[src/rtl/led_pattern_engine.sv]
// LED bank driver: shared millisecond prescaler, free-running PWM frame counter,
// and per-channel OFF/ON/BLINK/PWM generators programmed through a small write port.

module led_cfg_regs #(
    parameter int NUM_LED    = 6,
    parameter int RST_PERIOD = 500,
    parameter int CH_W       = 3
) (
    input  logic                        sys_clk,
    input  logic                        sys_rst_n,
    input  logic                        cfg_we,
    input  logic [CH_W-1:0]             cfg_ch,
    input  logic [1:0]                  cfg_mode,
    input  logic [15:0]                 cfg_period,
    input  logic [7:0]                  cfg_duty,
    output logic [NUM_LED-1:0]          wr_hit,
    output logic [NUM_LED-1:0][1:0]     mode,
    output logic [NUM_LED-1:0][15:0]    period,
    output logic [NUM_LED-1:0][7:0]     duty
);
    localparam logic [1:0] MODE_BLINK = 2'd2;

    // Channel numbers at or above NUM_LED never match, so such writes fall away.
    always_comb begin
        wr_hit = '0;
        for (int i = 0; i < NUM_LED; i++) begin
            wr_hit[i] = cfg_we && (cfg_ch == CH_W'(i));
        end
    end

    always_ff @(posedge sys_clk or negedge sys_rst_n) begin
        if (!sys_rst_n) begin
            for (int i = 0; i < NUM_LED; i++) begin
                mode[i]   <= MODE_BLINK;
                period[i] <= 16'(RST_PERIOD);
                duty[i]   <= 8'd0;
            end
        end else begin
            for (int i = 0; i < NUM_LED; i++) begin
                if (wr_hit[i]) begin
                    mode[i]   <= cfg_mode;
                    period[i] <= cfg_period;
                    duty[i]   <= cfg_duty;
                end
            end
        end
    end
endmodule

module led_channel (
    input  logic        sys_clk,
    input  logic        sys_rst_n,
    input  logic        tick,
    input  logic        sync_i,
    input  logic        wr_hit,
    input  logic [1:0]  mode,
    input  logic [15:0] period,
    input  logic [7:0]  duty,
    input  logic [7:0]  pwm_cnt,
    output logic        lit_out
);
    localparam logic [1:0] MODE_OFF   = 2'd0;
    localparam logic [1:0] MODE_ON    = 2'd1;
    localparam logic [1:0] MODE_BLINK = 2'd2;
    localparam logic [1:0] MODE_PWM   = 2'd3;

    logic [15:0] cnt;
    logic        lit;
    logic [15:0] last_cnt;

    // A zero half-period behaves as one tick.
    assign last_cnt = (period == 16'd0) ? 16'd0 : period - 16'd1;

    // A write or sync restarts the phase and beats any tick in the same cycle.
    always_ff @(posedge sys_clk or negedge sys_rst_n) begin
        if (!sys_rst_n) begin
            cnt <= 16'd0;
            lit <= 1'b0;
        end else if (wr_hit || sync_i) begin
            cnt <= 16'd0;
            lit <= 1'b0;
        end else if (tick && (mode == MODE_BLINK)) begin
            if (cnt >= last_cnt) begin
                cnt <= 16'd0;
                lit <= ~lit;
            end else begin
                cnt <= cnt + 16'd1;
            end
        end
    end

    always_comb begin
        lit_out = 1'b0;
        case (mode)
            MODE_OFF:   lit_out = 1'b0;
            MODE_ON:    lit_out = 1'b1;
            MODE_BLINK: lit_out = lit;
            MODE_PWM:   lit_out = (pwm_cnt < duty);
            default:    lit_out = 1'b0;
        endcase
    end
endmodule

module led_pattern_engine #(
    parameter int NUM_LED        = 6,
    parameter int TICK_DIV       = 27000,
    parameter int RST_PERIOD     = 500,
    parameter bit LED_ACTIVE_LOW = 1'b1,
    parameter int CH_W           = 3
) (
    input  logic                sys_clk,
    input  logic                sys_rst_n,
    input  logic                cfg_we,
    input  logic [CH_W-1:0]     cfg_ch,
    input  logic [1:0]          cfg_mode,
    input  logic [15:0]         cfg_period,
    input  logic [7:0]          cfg_duty,
    input  logic                sync_i,
    output logic                tick_o,
    output logic [NUM_LED-1:0]  led
);
    localparam int PS_W = $clog2(TICK_DIV);

    logic [PS_W-1:0]            prescaler;
    logic                       tick;
    logic [7:0]                 pwm_cnt;
    logic [NUM_LED-1:0]         wr_hit;
    logic [NUM_LED-1:0][1:0]    mode;
    logic [NUM_LED-1:0][15:0]   period;
    logic [NUM_LED-1:0][7:0]    duty;
    logic [NUM_LED-1:0]         lit_out;

    assign tick = (prescaler == PS_W'(TICK_DIV - 1));

    always_ff @(posedge sys_clk or negedge sys_rst_n) begin
        if (!sys_rst_n) begin
            prescaler <= '0;
            tick_o    <= 1'b0;
            pwm_cnt   <= 8'd0;
        end else begin
            prescaler <= tick ? '0 : prescaler + 1'b1;
            tick_o    <= tick;
            pwm_cnt   <= pwm_cnt + 8'd1;
        end
    end

    led_cfg_regs #(
        .NUM_LED    (NUM_LED),
        .RST_PERIOD (RST_PERIOD),
        .CH_W       (CH_W)
    ) u_cfg_regs (
        .sys_clk    (sys_clk),
        .sys_rst_n  (sys_rst_n),
        .cfg_we     (cfg_we),
        .cfg_ch     (cfg_ch),
        .cfg_mode   (cfg_mode),
        .cfg_period (cfg_period),
        .cfg_duty   (cfg_duty),
        .wr_hit     (wr_hit),
        .mode       (mode),
        .period     (period),
        .duty       (duty)
    );

    for (genvar g = 0; g < NUM_LED; g++) begin : g_ch
        led_channel u_ch (
            .sys_clk   (sys_clk),
            .sys_rst_n (sys_rst_n),
            .tick      (tick),
            .sync_i    (sync_i),
            .wr_hit    (wr_hit[g]),
            .mode      (mode[g]),
            .period    (period[g]),
            .duty      (duty[g]),
            .pwm_cnt   (pwm_cnt),
            .lit_out   (lit_out[g])
        );
    end

    always_ff @(posedge sys_clk or negedge sys_rst_n) begin
        if (!sys_rst_n) begin
            led <= {NUM_LED{LED_ACTIVE_LOW}};
        end else begin
            led <= lit_out ^ {NUM_LED{LED_ACTIVE_LOW}};
        end
    end
endmodule

[config.mk]
export PLATFORM = ihp-sg13g2
export DESIGN_NAME = led_pattern_engine
export DESIGN_NICKNAME = d
export VERILOG_FILES = /design/src/rtl/led_pattern_engine.sv
export SDC_FILE = /design/constraint.sdc
export NUM_CORES = 1
export LEC_CHECK = 0
export ABC_CLOCK_PERIOD_IN_PS = 4510
export CELL_PAD_IN_SITES_DETAIL_PLACEMENT = 1
export CELL_PAD_IN_SITES_GLOBAL_PLACEMENT = 2
export CORE_AREA = 18 18 283 286
export CTS_BUF_LIST = sg13g2_buf_2
export CTS_CLUSTER_SIZE = 4
export DETAILED_ROUTE_END_ITERATION = 7
export DIE_AREA = 0 0 301 304
export DONT_BUFFER_PORTS = 1
export GPL_TIMING_DRIVEN = 1
export PLACE_DENSITY = 0.89
export SKIP_LAST_GASP = 1
export SLEW_MARGIN = 25
export SYNTH_ARGS = -nofsm -noshare
export SYNTH_HDL_FRONTEND = slang
export SYNTH_SLANG_ARGS = --single-unit
[constraint.sdc]
create_clock -name sys_clk -period 4.51 [get_ports sys_clk]
set_input_delay 0.2255 -clock sys_clk [delete_from_list [all_inputs] [get_ports sys_clk]]
set_output_delay 0.2255 -clock sys_clk [all_outputs]
set_load 0.01 [all_outputs]
---- Yosys cells after proc, flatten, opt, wreduce, memory -nomap -nowiden ----
Cells that the tools add are included.
storage, ports and cells
  output and inout port bits .............. 7
  bits in registers ....................... 288
  input port bits ......................... 33
cells by class
  reductions and logical operators ........ 49
  mux-type cells .......................... 49
  add/sub/neg operators ................... 14
  bitwise operators ....................... 7
  magnitude comparators ................... 12
  equal/unequal tests ..................... 24
operators by type and width
  cell                                                 count
  2-to-1 mux 16 bit                                    24
  adder 16 x 1 -> 16 bit, second input constant        6
  greater-or-equal comparator 16 bit                   6
  logical NOT 16 bit                                   6
  subtractor 16 x 1 -> 16 bit, second input constant   6
  less-than comparator 8 bit                           6
  equality test 2 bit, second input constant           12
  one-hot mux 1 bit (4 select lines)                   6
  nonzero test 2 bit                                   12
  2-to-1 mux 1 bit                                     18
  adder 15 x 1 -> 15 bit, second input constant        1
  equality test 15 bit, second input constant          1
  2-to-1 mux 15 bit                                    1
  equality test 2 x 1 -> 1 bit, second input constant  6
  logical AND 1 bit                                    12
  logical NOT 2 bit                                    6
  AND reduction 2 bit                                  6
  adder 8 x 1 -> 8 bit, second input constant          1
  equality test 3 x 2 -> 1 bit, second input constant  2
  equality test 3 bit, second input constant           2
  logical OR 1 bit                                     6
  NOT 1 bit                                            6
  NOT 6 bit                                            1
  equality test 3 x 1 -> 1 bit, second input constant  1
  logical NOT 3 bit                                    1

---- Depth between registers and ports, before layout ----
Gate-level depths: netlist of the first run.
  depth in word-level cells ............... 6
  depth in mapped cells ................... 16

---- Hierarchy ----
Synthesis of the first run repeated with hierarchy kept, for this count alone.
second synthesis, totals
  cell total of the unflattened synthesis .. 1972
  area total of the unflattened synthesis .. 32147.8 sq um
by module, submodules not included
  module              cells an instance  instances  area an instance (sq um)
  led_channel         246                6          3106.0
  led_cfg_regs        393                1          11300.1
  led_pattern_engine  103                1          2211.8

---- Least setup slack after synthesis of the first run ----
No wires, ideal clock.
  kind .................................... register to register
  start ................................... register prescaler[9]
  end ..................................... register g_ch[4].u_ch.cnt[15]
  slack ................................... 2.581 ns
  stages on the path, launching flop included .. 16
  buffers on the path ..................... 5
  setup time .............................. 0.121 ns
  required time ........................... 4.389 ns
  arrival time ............................ 1.808 ns
  cells stage by stage .................... dfrbpq_1 -> or2_1 -> nor4_2 -> and3_1 -> buf_4 -> a21o_1 -> buf_2 -> and4_1 -> buf_2 -> and4_1 -> buf_2 -> and4_1 -> buf_2 -> nand3_1 -> xor2_1 -> nor2_1
between the ends
  cells in the longest elaborated chain, start to end .. 3
RTL lines
  element                       RTL line  source
  start: declaration            124       logic [PS_W-1:0] prescaler;
  start signal: assignment      141       prescaler <= tick ? '0 : prescaler + 1'b1;
  equality test 15 bit          133       assign tick = (prescaler == PS_W'(TICK_DIV - 1));
  named net g_ch[0].u_ch.tick   53        input logic tick,
  logical AND 1 bit             82        end else if (tick && (mode == MODE_BLINK)) begin
  nonzero test 2 bit (no line)  --
  end signal: assignment        87        cnt <= cnt + 16'd1;
  end: declaration              67        logic [15:0] cnt;
The timed path passes the listed nets, and every way through them passes these cells.
A chain may end at the register's enable or synchronous reset.

---- Worst setup path after layout of the first run ----
  start ................................... register u_cfg_regs.period[50] in the netlist's numbering
  end ..................................... register g_ch[3].u_ch.cnt[12]
between the ends
  cells in the longest elaborated chain, start to end .. 6
  elaborated cells between the ends (all ways) .. 7
  classes of those cells .................. add/sub: 1; order compare: 1; mux: 4; reduce/logical: 1
RTL lines
  element                                                            RTL line  source
  start: declaration                                                 18        output logic [NUM_LED-1:0][15:0] period,
  start signal: indexed assignment                                   35        period[i] <= 16'(RST_PERIOD);
  start signal: indexed assignment                                   42        period[i] <= cfg_period;
  subtractor 16 x 1 -> 16 bit or logical NOT 16 bit (tied branches)  72        assign last_cnt = (period == 16'd0) ? 16'd0 : period - 16'd1;
  2-to-1 mux 16 bit *                                                72
  greater-or-equal comparator 16 bit *                               83        if (cnt >= last_cnt) begin
  2-to-1 mux 16 bit *                                                83
  2-to-1 mux 16 bit *                                                82
  2-to-1 mux 16 bit *                                                79        end else if (wr_hit || sync_i) begin
  end signal: assignment                                             87
  end: declaration                                                   67
Mark *: on every way between the ends. The rest lies on a longest branch, timed or not. The select of a mux whose other input is x is not followed.

==> results of run 1 <==
-- power breakdown --
part           internal, W  switching, W
registers          0.00383      0.000219
clock network     0.000429      0.000660
logic             0.000335      0.000392
-- worst paths after layout --
kind	slack [ns]	end	cells after the start
setup / recovery	1.96	g_ch[3].u_ch.cnt[12]$_DFFE_PN0P_	12
hold / removal	-0.15	g_ch[1].u_ch.cnt[11]$_DFFE_PN0P_	0
setup reg to reg	1.96	g_ch[3].u_ch.cnt[12]$_DFFE_PN0P_	12
hold reg to reg	0.29	prescaler[0]$_DFF_PN0_	1
max in group asynchronous	4.09	u_cfg_regs.period[22]$_DFFE_PN1P_	1
min in group sys_clk	0.05	u_cfg_regs.period[38]$_DFFE_PN1P_	2
-- sequential cells by signal, indices dropped and copies added (netlist names) --
register / count
g_ch.u_ch.cnt: 96
g_ch.u_ch.lit: 6
led: 6
prescaler: 15
pwm_cnt: 8
tick_o: 1
u_cfg_regs.duty: 48
u_cfg_regs.mode: 12
u_cfg_regs.period: 96
-- Yosys cell counts, drive strengths merged --
cell type    n
xor2        34
xnor2       74
or4          6
nor2b       52
a22oi       35
a221oi      53
mux2        88
nand3b      22
nor4        43
or3          7
or2         30
nand3       58
and3        16
nand2b      75
nor3        49
nor2       145
nand4       36
and4        23
nand2      205
dfrbpq     288
a21oi      101
buf        309
inv        141
o21ai      237
a21o        29
and2        48
-- worst max-delay path, stage by stage, from the launching register on --
cell and delay, ns:
sg13g2_dfrbpq_1 0.23, sg13g2_nor2b_1 0.28, sg13g2_nand4_1 0.47, sg13g2_o21ai_1 0.18, sg13g2_a21oi_1 0.10, sg13g2_nor4_1 0.20, sg13g2_and4_1 0.19, sg13g2_o21ai_1 0.05
sg13g2_o21ai_1 0.16, sg13g2_a21o_1 0.15, sg13g2_buf_1 0.16, sg13g2_buf_1 0.16, sg13g2_and2_1 0.11
-- layout make-up --
cell class,count,area [um^2]
clock buffer,97,880
clock inverter,15,83.5
fill,4820,37800
inverter,141,769
multi-input combinational,1466,15200
sequential,288,14100
timing repair buffer,106,1160
-- stage by stage --
| stage | total power (W) | area, um^2 |
|---|---|---|
| after CTS | 0.00587 | 32100 |
| final | 0.00587 | 32200 |
| after global placement | 0.00472 | 30500 |
| after global routing | 0.00612 | 32200 |
| after floorplan | 0.00467 | 32600 |
| after detailed placement | 0.00477 | 30500 |
-- cell families (layout without fill, tap and decap cells) --
family | Yosys count | count (layout) | synth area share, %
flip-flops | 288 | 288 | 43.3
AND/OR/NAND/NOR | 815 | 815 | 22.7
AO/OA/AOI/OAI | 455 | 455 | 14.1
XOR/XNOR | 108 | 108 | 4.81
buffers and inverters | 450 | 359 | 10.2
multiplexers | 88 | 88 | 4.90
-- metal layers --
metal	share of wire (%)	global-route usage, %	wire length [um]
Metal5	0.085	0	56
Metal4	2.9	0.340	1940
Metal3	42	14.1	27800
Metal2	55	23.7	36400
==> impl_results.rst, run 1 <==
.. list-table::
   :header-rows: 1

   * - Metric
     - Value
   * - Run status
     - finished, violations left
   * - Violations in the final reports
     - negative hold slack, max-fanout violations
   * - Clock net sink count
     - 288
   * - Resized cells post-CTS
     - 0
   * - Total of flip-flops plus latches after synthesis
     - 288
   * - Net count of the finished layout
     - 2129
   * - Main area contributors after synthesis
     - sg13g2_dfrbpq_1 43%, sg13g2_o21ai_1 6.6%, sg13g2_buf_1 5.2%
   * - Post-Syn Area
     - 0.0326 mm^2
   * - Post-synthesis instance total
     - 2204
   * - Initial drt markers
     - 839
   * - Hold Path Class
     - in -> async
   * - Hold bufs inserted after CTS
     - 38
   * - Fraction of layout cells with a size suffix above 1
     - 5.77%
   * - Actual slew at the worst max-slew pin
     - 0.812 ns
   * - Utilization of the core after routing
     - 46.0%
   * - CTS tree
     - built
   * - Chip Width
     - 301 um
   * - Row count
     - 70
   * - Post-route setup slack
     - 1.96 ns
   * - Synth Warn #
     - 1
   * - Antenna diode count
     - 0
   * - First-pass GRT wire length
     - 103000 um
   * - Number of I/O pins
     - 40
   * - Worst-path fanout max
     - 8
   * - Sequential fraction of the synthesis area
     - 43.3%
   * - Relative max-transition margin
     - 67.6%
   * - RD Place Congestion
     - 0.449
   * - Detailed-route DRC error count
     - 0
   * - H-Tree Depth
     - 4
   * - Setup TNS after final layout
     - 0 ns
   * - Count of input and output buffers
     - 0
   * - Cell count after placement
     - 1958
   * - Number of library cell types mapped by synthesis
     - 35
   * - Number of max-fanout violations in the final report
     - 1
   * - Mean routed wirelength per cell
     - 31.3 um
   * - Antenna violations before repair
     - 4
   * - FMAX
     - 392 MHz
   * - DR pass1 iterations
     - 5
   * - Hold Vio Cnt, Final
     - 28
   * - Most common library cell in the layout ignoring fill and taps
     - sg13g2_dfrbpq_1
   * - Detailed-route wire length
     - 66200 um
   * - Largest net degree at the start of global routing
     - 281
   * - Overall Global Routing Usage
     - 9.32%
   * - Leakage power figure
     - 2300 nW
   * - Post-Synthesis Mean Instance Area
     - 14.8 um^2
   * - Final HPWL from detailed placement
     - 46100 um
   * - Area added between synthesis and finish
     - -1.30%
   * - Final instance count without filler cells
     - 2113
   * - Clock-pin slew reported for the worst setup and hold paths after clock tree synthesis
     - 0.05 ns
   * - CP required
     - 4.92 ns
   * - RSZ-0062 raised after global routing
     - no
   * - Routed via count divided by cell count
     - 6.93
   * - Worst-case hold slack
     - -0.150 ns
   * - Kind of start point of the critical path
     - flop
   * - Number of nets produced by synthesis
     - 2237
   * - Post-synth top area cell
     - sg13g2_dfrbpq_1
   * - CP endpoint kind
     - flop
   * - Shortest period the worst path allows
     - 2.55 ns
   * - Worst supply voltage drop on vdd
     - 2.99 mV
   * - Buffers from clock root to sink, at most
     - 3
   * - Starting Density
     - 46.6%
   * - Remaining antenna violation count after routing
     - 0
   * - Final setup violation count
     - 0
   * - Crit. Startpoint
     - u_cfg_regs.period[50]$_DFFE_PN1P_
   * - WS Path Type
     - reg -> reg
   * - R2R Path Start
     - u_cfg_regs.period[50]$_DFFE_PN1P_
   * - Clock latency on the worst-skew pair
     - 0.54 ns
   * - Max capacitance violation total
     - 0
   * - Placeable core region
     - 0.0700 mm^2
   * - Via count of the first global-routing pass
     - 14965
   * - Area of the die
     - 0.0915 mm^2
   * - Highest-count cells in the layout ignoring fill and taps
     - 288 x sg13g2_dfrbpq_1, 237 x sg13g2_o21ai_1, 205 x sg13g2_nand2_1, 154 x sg13g2_inv_1, 143 x sg13g2_nor2_1
   * - Period utilisation layout
     - 56.5%
   * - Final clock skew
     - 0.0328 ns
   * - Number of well taps
     - 0
   * - CP Data Arrival Time
     - 2.96 ns
   * - Y dimension of the die
     - 304 um
   * - Remaining Overflow, GRT
     - 0
   * - Number of max-slew violations in the final report
     - 0
   * - CTS root buffer
     - sg13g2_buf_2
   * - Area share of the largest cell type after synthesis
     - 43.3%
   * - Power per cell area
     - 182 mW/mm^2
   * - DR vias
     - 14636
   * - Buffer count from post-CTS setup fixing
     - 0
   * - Total CTS buffers
     - 93
   * - Worst-case setup slack after placement
     - 2.05 ns
Note: power is estimated with default switching activity, not from simulation.
==> inputs of run 2 (changes only) <==
--- a/config.mk
+++ b/config.mk
@@ -5,17 +5,18 @@
 export SDC_FILE = /design/constraint.sdc
 export NUM_CORES = 1
 export LEC_CHECK = 0
-export ABC_CLOCK_PERIOD_IN_PS = 4510
+export ABC_AREA = 1
+export ABC_CLOCK_PERIOD_IN_PS = 2500
 export CELL_PAD_IN_SITES_DETAIL_PLACEMENT = 1
 export CELL_PAD_IN_SITES_GLOBAL_PLACEMENT = 2
-export CORE_AREA = 18 18 283 286
+export CORE_AREA = 18 18 279 282
 export CTS_BUF_LIST = sg13g2_buf_2
 export CTS_CLUSTER_SIZE = 4
 export DETAILED_ROUTE_END_ITERATION = 7
-export DIE_AREA = 0 0 301 304
+export DIE_AREA = 0 0 297 300
 export DONT_BUFFER_PORTS = 1
 export GPL_TIMING_DRIVEN = 1
-export PLACE_DENSITY = 0.89
+export PLACE_DENSITY = 0.82
 export SKIP_LAST_GASP = 1
 export SLEW_MARGIN = 25
 export SYNTH_ARGS = -nofsm -noshare
==> constraint.sdc (replaced) <==
create_clock -name sys_clk -period 2.5 [get_ports sys_clk]
set_input_delay 0.125 -clock sys_clk [delete_from_list [all_inputs] [get_ports sys_clk]]
set_output_delay 0.125 -clock sys_clk [all_outputs]
set_load 0.01 [all_outputs]
==> run 2 against run 1 <==
The flow still finishes with violations (negative hold slack, max-fanout violations); final cell count down 0.99%; sequential power up 78%; non-clock buffer count up 46; combinational power up 61%; clock-buffer cell count unchanged; register-to-register slack worse by 1.8 ns; first-iteration DRC count down 44%; critical endpoint is now g_ch[5].u_ch.cnt[15]$_DFFE_PN0P_.
==> impl_results.rst, run 2 <==
.. list-table::
   :header-rows: 1

   * - Metric
     - Value
   * - Number of max-fanout violations in the final report
     - 2 (+1)
   * - Starting Density
     - 41.8% (-4.8 points)
   * - Ys flop type
     - sg13g2_dfrbpq_1
   * - Placeable core region
     - 0.0680 mm^2 (-2.9%)
   * - Antenna violations before repair
     - 0 (-4)
   * - Detailed-route DRC error count
     - 0 (unchanged)
   * - CP endpoint kind
     - flop
   * - Hold Vio Cnt, Final
     - 117 (+320%)
   * - Area share of the largest cell type after synthesis
     - 49.7% (+6.4 points)
   * - Worst-case hold slack
     - -0.202 ns (-0.0520 ns)
   * - Power per cell area
     - 347 mW/mm^2 (+90%)
   * - Number of max-slew violations in the final report
     - 0 (unchanged)
   * - Antenna diode count
     - 0 (unchanged)
   * - Post-synth top area cell
     - sg13g2_dfrbpq_1
   * - Chip Width
     - 297 um (-1.3%)
   * - Violations in the final reports
     - negative hold slack, max-fanout violations
   * - Area added between synthesis and finish
     - 4.93%
   * - WS Path Type
     - in -> reg
   * - CP Data Arrival Time
     - 2.81 ns (-0.15 ns)
   * - Actual slew at the worst max-slew pin
     - 0.479 ns (-0.332 ns)
   * - CTS tree
     - built
   * - Synth cell count leaders
     - 349 x sg13g2_nand2_1, 288 x sg13g2_dfrbpq_1, 224 x sg13g2_inv_1
   * - RSZ-0062 raised after global routing
     - yes
   * - Hold Path Class
     - in -> async
   * - Count of input and output buffers
     - 0 (unchanged)
   * - Number of well taps
     - 0 (unchanged)
   * - Worst-case setup slack after placement
     - 0.0479 ns (-2.00 ns)
   * - DR vias
     - 12562 (-14%)
   * - Setup TNS after final layout
     - 0 ns (unchanged)
   * - GR peak layer
     - Metal2
   * - Area of the die
     - 0.0891 mm^2 (-2.6%)
   * - Metal4 capacity usage during global routing
     - 0.282% (-0.059 points)
   * - Highest-count cells in the layout ignoring fill and taps
     - 345 x sg13g2_nand2_1, 286 x sg13g2_dfrbpq_1, 236 x sg13g2_inv_1, 218 x sg13g2_o21ai_1, 209 x sg13g2_nor2_1
   * - Mean routed wirelength per cell
     - 25.9 um (-17%)
   * - Number of library cell types mapped by synthesis
     - 36 (+2.9%)
   * - Worst supply voltage drop on vdd
     - 7.46 mV (+150%)
   * - Total of flip-flops plus latches after synthesis
     - 288 (unchanged)
   * - Number of I/O pins
     - 40 (unchanged)
   * - Routed via count divided by cell count
     - 6.00 (-13%)
   * - Leakage power figure
     - 2320 nW (+0.85%)
   * - Detailed-route wire length
     - 54200 um (-18%)
   * - Number of nets produced by synthesis
     - 1976 (-12%)
   * - CTS root buffer
     - sg13g2_buf_2
   * - Row count
     - 69 (-1.4%)
   * - Shortest period the worst path allows
     - 2.43 ns
   * - Final setup violation count
     - 0 (unchanged)
   * - Period utilisation layout
     - 97.0%
   * - Metal3 Resource Use GR
     - 12.8% (-1.3 points)
   * - RD Place Congestion
     - 0.459 (+2.3%)
   * - Remaining Overflow, GRT
     - 0 (unchanged)
   * - Clock-pin slew reported for the worst setup and hold paths after clock tree synthesis
     - 0.05 ns (about the same)
   * - Cell with the most instances after synthesis
     - sg13g2_nand2_1
   * - Largest registers
     - g_ch.u_ch.cnt: 96 flops, u_cfg_regs.period: 96 flops, u_cfg_regs.duty: 48 flops
   * - Final clock skew
     - 0.0334 ns (+0.000624 ns)
   * - Via count of the first global-routing pass
     - 13406 (-10%)
   * - Post-Synthesis Mean Instance Area
     - 14.6 um^2 (-1.2%)
   * - H-Tree Depth
     - 4 (unchanged)
   * - Main area contributors after synthesis
     - sg13g2_dfrbpq_1 50%, sg13g2_nand2_1 8.9%, sg13g2_o21ai_1 7.0%
   * - Max capacitance violation total
     - 0 (unchanged)
   * - Remaining antenna violation count after routing
     - 0 (unchanged)
   * - Y dimension of the die
     - 300 um (-1.3%)
   * - CP required
     - 2.88 ns (-2.04 ns)
   * - Post-Syn Area
     - 0.0284 mm^2 (-13%)
   * - Initial drt markers
     - 470 (-44%)
   * - Largest net degree at the start of global routing
     - 264 (-6.0%)
   * - Kind of start point of the critical path
     - input pin
   * - Fraction of layout cells with a size suffix above 1
     - 11.5% (+5.7 points)
   * - Post-synthesis instance total
     - 1943 (-12%)
   * - Metal2 Resource Use GR
     - 19.6% (-4.1 points)
   * - Most common library cell in the layout ignoring fill and taps
     - sg13g2_nand2_1
   * - Clock latency on the worst-skew pair
     - 0.53 ns (about the same)
   * - Run status
     - finished, violations left
   * - Synth Warn #
     - 1 (unchanged)
   * - Sequential fraction of the synthesis area
     - 49.7% (+6.4 points)
   * - Final HPWL from detailed placement
     - 37900 um (-18%)
   * - Worst-path fanout max
     - 7 (-1)
   * - DR pass1 iterations
     - 4 (-1)
   * - Net count of the finished layout
     - 2110 (-0.89%)
   * - Filler cell count in the final layout
     - 4811 (-0.19%)
   * - Post-route setup slack
     - 0.0746 ns (-1.89 ns)
   * - Number of cells on the worst reg-to-reg path
     - 20 (+8)
   * - FMAX
     - 412 MHz
   * - Total CTS buffers
     - 92 (-1.1%)
   * - Relative max-transition margin
     - 80.9% (+13 points)
   * - Buffers from clock root to sink, at most
     - 3 (unchanged)
   * - Clock net sink count
     - 288 (unchanged)
   * - Overall Global Routing Usage
     - 7.98% (-1.3 points)
   * - First-pass GRT wire length
     - 85800 um (-16%)
-- run 2: cell types whose count changed after synthesis, moves of 43 or more --
cell             delta
sg13g2_buf_1      -154
sg13g2_and2_1      -43
sg13g2_buf_2       -44
sg13g2_nor2_2      +55
sg13g2_inv_1       +84
sg13g2_nor2_1      +66
sg13g2_a221oi_1    -51
sg13g2_nand2_1    +144
sg13g2_mux2_1      -88
-- run 2: cell type report --
type	instances	area, um^2	area share [%]
sequential	288	14100	47.4
inverter	234	1310	4.41
clock inverter	12	65.3	0.219
clock buffer	97	880	2.95
multi-input combinational	1309	11900	40.1
timing repair buffer	152	1480	4.98
-- run 2: kinds of logic after synthesis --
family | share of synthesized area [%]
compound gates | 11.5
xor+xnor | 5.22
buf+inv | 8.34
flops | 49.7
simple gates | 25.2
-- run 2: timing repair --
action | in CTS | in global routing
setup endpoints to repair | 0 | 78
hold buffers | 32 | 5
gates resized for setup | 0 | 14
setup buffers | 0 | 38
hold endpoints to repair | 169 | 32
-- run 2: through the flow --
stage	cell area (um^2)	utilization [%]	hold slack [ns]	instances	total power, W
2_1_floorplan	28400	-	0.222	1943	0.00812
3_3_place_gp	27900	41.0	0.213	1903	0.00833
3_5_place_dp	27900	41.0	0.216	1903	0.00838
4_1_cts	29300	43.2	0.00446	2044	0.0103
5_1_grt	29800	43.8	0.0117	2092	0.0108
6_report	29800	43.8	-0.202	2092	0.0103
-- run 2: report_power, final --
part	internal, W	switching [W]
registers	0.00690	0.000302
logic	0.000505	0.000663
clock network	0.000770	0.00119
total	0.00818	0.00215
-- run 2: path summary, 6_finish.rpt --
check                      slack, ns              startpoint                                 to
max                             0.07               cfg_ch[0]   g_ch[5].u_ch.cnt[15]$_DFFE_PN0P_
min reg2reg                     0.28    pwm_cnt[0]$_DFF_PN0_               pwm_cnt[1]$_DFF_PN0_
max in group asynchronous       1.88               sys_rst_n                   led[3]$_DFF_PN1_
min                            -0.20               sys_rst_n             prescaler[3]$_DFF_PN0_
min in group sys_clk            0.09                  cfg_we  u_cfg_regs.period[39]$_DFFE_PN1P_
max reg2reg                     0.20  prescaler[0]$_DFF_PN0_   g_ch[3].u_ch.cnt[15]$_DFFE_PN0P_
-- run 2: worst max-delay path, cell delays in order --
cell                  delay (ns)
sg13g2_dlygate4sd3_1        0.40
sg13g2_inv_1                0.07
sg13g2_nor2_1               0.10
sg13g2_dlygate4sd3_1        0.41
sg13g2_nand2_1              0.18
sg13g2_nand2_1              0.10
sg13g2_inv_1                0.06
sg13g2_o21ai_1              0.08
sg13g2_nand2b_2             0.09
sg13g2_nor2_2               0.10
sg13g2_nand2_2              0.07
sg13g2_nor2_2               0.08
sg13g2_nand2_2              0.06
sg13g2_nor2_2               0.08
sg13g2_nand2_2              0.07
sg13g2_nor2_2               0.08
sg13g2_nand2_2              0.07
sg13g2_nor2b_2              0.08
sg13g2_nand2_2              0.06
sg13g2_nor2_2               0.09
sg13g2_nand3_1              0.14
sg13g2_xor2_1               0.14
sg13g2_nor2_2               0.05
-- run 2: per-layer routing --
| metal | wire length (um) | share of wire (%) |
|---|---|---|
| Metal2 | 29100 | 54 |
| Metal3 | 23800 | 44 |
| Metal4 | 1290 | 2.4 |
| Metal5 | 13 | 0.024 |
==> inputs of run 3 (changes only) <==
--- a/config.mk
+++ b/config.mk
@@ -16,6 +16,7 @@
 export DIE_AREA = 0 0 297 300
 export DONT_BUFFER_PORTS = 1
 export GPL_TIMING_DRIVEN = 1
+export HOLD_SLACK_MARGIN = 0.12
 export PLACE_DENSITY = 0.82
 export SKIP_LAST_GASP = 1
 export SLEW_MARGIN = 25
==> run 3 against run 2 <==
The run still ends with negative hold slack, max-fanout violations unresolved; worst setup slack better by 0.031 ns; utilization up 0.17 points; global-route usage about the same; largest cell class unchanged.
==> impl_results.rst, run 3 (synthesis results as in run 2) <==
.. list-table::
   :header-rows: 1

   * - Metric
     - Value
   * - H-Tree Depth
     - 4 (unchanged)
   * - Most common library cell in the layout ignoring fill and taps
     - sg13g2_nand2_1
   * - Clock latency on the worst-skew pair
     - 0.53 ns (about the same)
   * - Count of input and output buffers
     - 0 (unchanged)
   * - Kind of start point of the critical path
     - input pin
   * - Violations in the final reports
     - negative hold slack, max-fanout violations
   * - CTS root buffer
     - sg13g2_buf_2
   * - Fraction of layout cells with a size suffix above 1
     - 11.4% (-0.071 points)
   * - Power per cell area
     - 346 mW/mm^2 (-0.18%)
   * - Leakage power figure
     - 2310 nW (-0.39%)
   * - Period utilisation layout
     - 95.8% (-1.3 points)
   * - WS Path Type
     - in -> reg
   * - Final setup violation count
     - 0 (unchanged)
   * - Largest net degree at the start of global routing
     - 206 (-22%)
   * - Overall Global Routing Usage
     - 8.01% (+0.027 points)
   * - Clock-pin slew reported for the worst setup and hold paths after clock tree synthesis
     - 0.05 ns (about the same)
   * - Hold Vio Cnt, Final
     - 196 (+68%)
   * - DR pass1 iterations
     - 4 (unchanged)
   * - Starting Density
     - 41.8% (unchanged)
   * - CP endpoint kind
     - flop
   * - Relative max-transition margin
     - 83.1% (+2.2 points)
   * - First-pass GRT wire length
     - 86000 um (+0.26%)
   * - Highest-count cells in the layout ignoring fill and taps
     - 345 x sg13g2_nand2_1, 286 x sg13g2_dfrbpq_1, 236 x sg13g2_inv_1, 218 x sg13g2_o21ai_1, 209 x sg13g2_nor2_1
   * - RD Place Congestion
     - 0.459 (unchanged)
   * - Run status
     - finished, violations left
   * - Antenna diode count
     - 0 (unchanged)
   * - Uppermost signal routing layer after detailed routing
     - Metal5
   * - Via count of the first global-routing pass
     - 13436 (+0.22%)
   * - Amount of wire on Metal3 after detailed routing
     - 24300 um (+2.0%)
   * - Total placed instance area
     - 0.0279 mm^2 (unchanged)
   * - Placeable core region
     - 0.0680 mm^2 (unchanged)
   * - Final HPWL from detailed placement
     - 37900 um (unchanged)
   * - Metal4 wire len
     - 1160 um (-9.9%)
   * - Remaining Overflow, GRT
     - 0 (unchanged)
   * - Number of max-slew violations in the final report
     - 0 (unchanged)
   * - Setup TNS after final layout
     - 0 ns (unchanged)
   * - Largest registers
     - g_ch.u_ch.cnt: 96 flops, u_cfg_regs.period: 96 flops, u_cfg_regs.duty: 48 flops
   * - CTS tree
     - built
   * - Max capacitance violation total
     - 0 (unchanged)
   * - Worst supply voltage drop on vdd
     - 7.44 mV (-0.32%)
   * - Worst-path fanout max
     - 7 (unchanged)
   * - Row count
     - 69 (unchanged)
   * - Clock net sink count
     - 288 (unchanged)
   * - Number of max-fanout violations in the final report
     - 1 (-1)
   * - Area of the die
     - 0.0891 mm^2 (unchanged)
   * - Final clock skew
     - 0.0323 ns (-0.00108 ns)
   * - Remaining antenna violation count after routing
     - 0 (unchanged)
   * - Area of the multi-input gates
     - 0.0119 mm^2 (unchanged)
   * - CP required
     - 2.88 ns (about the same)
   * - Actual slew at the worst max-slew pin
     - 0.423 ns (-0.0562 ns)
   * - RSZ-0062 raised after global routing
     - yes
   * - CP Data Arrival Time
     - 2.78 ns (-0.03 ns)
   * - Footprint of the flip-flops and latches
     - 0.0141 mm^2 (unchanged)
   * - DR vias
     - 12645 (+0.66%)
   * - Total CTS buffers
     - 92 (unchanged)
   * - Buffers from clock root to sink, at most
     - 3 (unchanged)
   * - Hold Path Class
     - in -> async
   * - Net count of the finished layout
     - 2123 (+0.62%)
   * - Mean routed wirelength per cell
     - 26.3 um (+1.4%)
   * - Y dimension of the die
     - 300 um (unchanged)
   * - Detailed-route wire length
     - 55300 um (+2.0%)
   * - FMAX
     - 418 MHz (+1.3%)
   * - Initial drt markers
     - 530 (+13%)
   * - Detailed-route DRC error count
     - 0 (unchanged)
   * - Chip Width
     - 297 um (unchanged)
   * - Routed via count divided by cell count
     - 6.01 (about the same)
   * - Number of I/O pins
     - 40 (unchanged)
   * - Number of well taps
     - 0 (unchanged)
   * - Area added between synthesis and finish
     - 5.32%
   * - Worst-case hold slack
     - -0.162 ns (+0.0405 ns)
   * - Area of all placed cells without fillers
     - 0.0299 mm^2 (+0.38%)
   * - Filler cell count in the final layout
     - 4815 (+0.083%)
   * - Shortest period the worst path allows
     - 2.39 ns (-0.0313 ns)
   * - Metal2 Wirelength
     - 29900 um (+2.5%)
   * - Antenna violations before repair
     - 0 (unchanged)
   * - Final Power
     - 0.0104 W (+0.20%)
==> run 3: changes by cell type in the layout (fill, tap and decap cells not counted), sizes merged <==
cell	delta
dlygate4sd3	+2
buf	+11
==> run 3: metal layers <==
layer,track usage [%],vias up
Metal1,-,6675
Metal2,19.7,5849
Metal3,12.9,119
Metal4,0.282,2
Metal5,0,-
==> run 3: final timing paths <==
check	start	end	slack, ns	cells past startpoint
max in group asynchronous	sys_rst_n	g_ch[4].u_ch.cnt[8]$_DFFE_PN0P_	1.15	6
max	cfg_ch[0]	g_ch[5].u_ch.cnt[15]$_DFFE_PN0P_	0.11	23
min reg2reg	pwm_cnt[0]$_DFF_PN0_	pwm_cnt[1]$_DFF_PN0_	0.28	1
max reg2reg	prescaler[0]$_DFF_PN0_	g_ch[3].u_ch.cnt[15]$_DFFE_PN0P_	0.18	20
min	sys_rst_n	g_ch[4].u_ch.cnt[4]$_DFFE_PN0P_	-0.16	0
min in group sys_clk	sync_i	g_ch[4].u_ch.lit$_DFFE_PN0P_	0.21	4
==> run 3: timing repair <==
action	in CTS	in global routing
gates resized for setup	0	14
hold buffers	37	2
setup buffers	0	38
hold endpoints to repair	278	7
setup endpoints to repair	0	77
==> run 3: cell type report <==
cell class	instances	share of cell area (%)
Timing Repair Buffer	165	5.34
Multi-Input combinational cell	1309	39.9
Clock inverter	12	0.218
Clock buffer	97	2.94
Inverter	234	4.39
Sequential cell	288	47.2
==> run 3: worst max-delay path: stages <==
cell and delay, ns:
sg13g2_dlygate4sd3_1 0.40, sg13g2_inv_1 0.07, sg13g2_nor2_1 0.06, sg13g2_dlygate4sd3_1 0.41, sg13g2_nand2_1 0.19, sg13g2_nand2_1 0.10, sg13g2_inv_1 0.06, sg13g2_o21ai_1 0.08
sg13g2_nand2b_2 0.10, sg13g2_nor2_2 0.10, sg13g2_nand2_2 0.07, sg13g2_nor2_2 0.08, sg13g2_nand2_2 0.06, sg13g2_nor2_2 0.08, sg13g2_nand2_2 0.07, sg13g2_nor2_2 0.08
sg13g2_nand2_2 0.07, sg13g2_nor2b_2 0.08, sg13g2_nand2_2 0.06, sg13g2_nor2_2 0.09, sg13g2_nand3_1 0.14, sg13g2_xor2_1 0.14, sg13g2_nor2_2 0.05
==> run 3: through the flow <==
stage | utilization, % | instances | setup WS [ns]
3_5_place_dp | 41.0 | 1903 | 0.0479
5_1_grt | 44.0 | 2105 | -0.0410
4_1_cts | 43.3 | 2049 | 0.0224
2_1_floorplan | - | 1943 | 0.385
6_report | 44.0 | 2105 | 0.106
3_3_place_gp | 41.0 | 1903 | 0.152
==> run 3: power breakdown <==
part | internal [W] | switching (W)
clock network | 0.000770 | 0.00119
logic | 0.000511 | 0.000678
registers | 0.00690 | 0.000301
total | 0.00818 | 0.00217
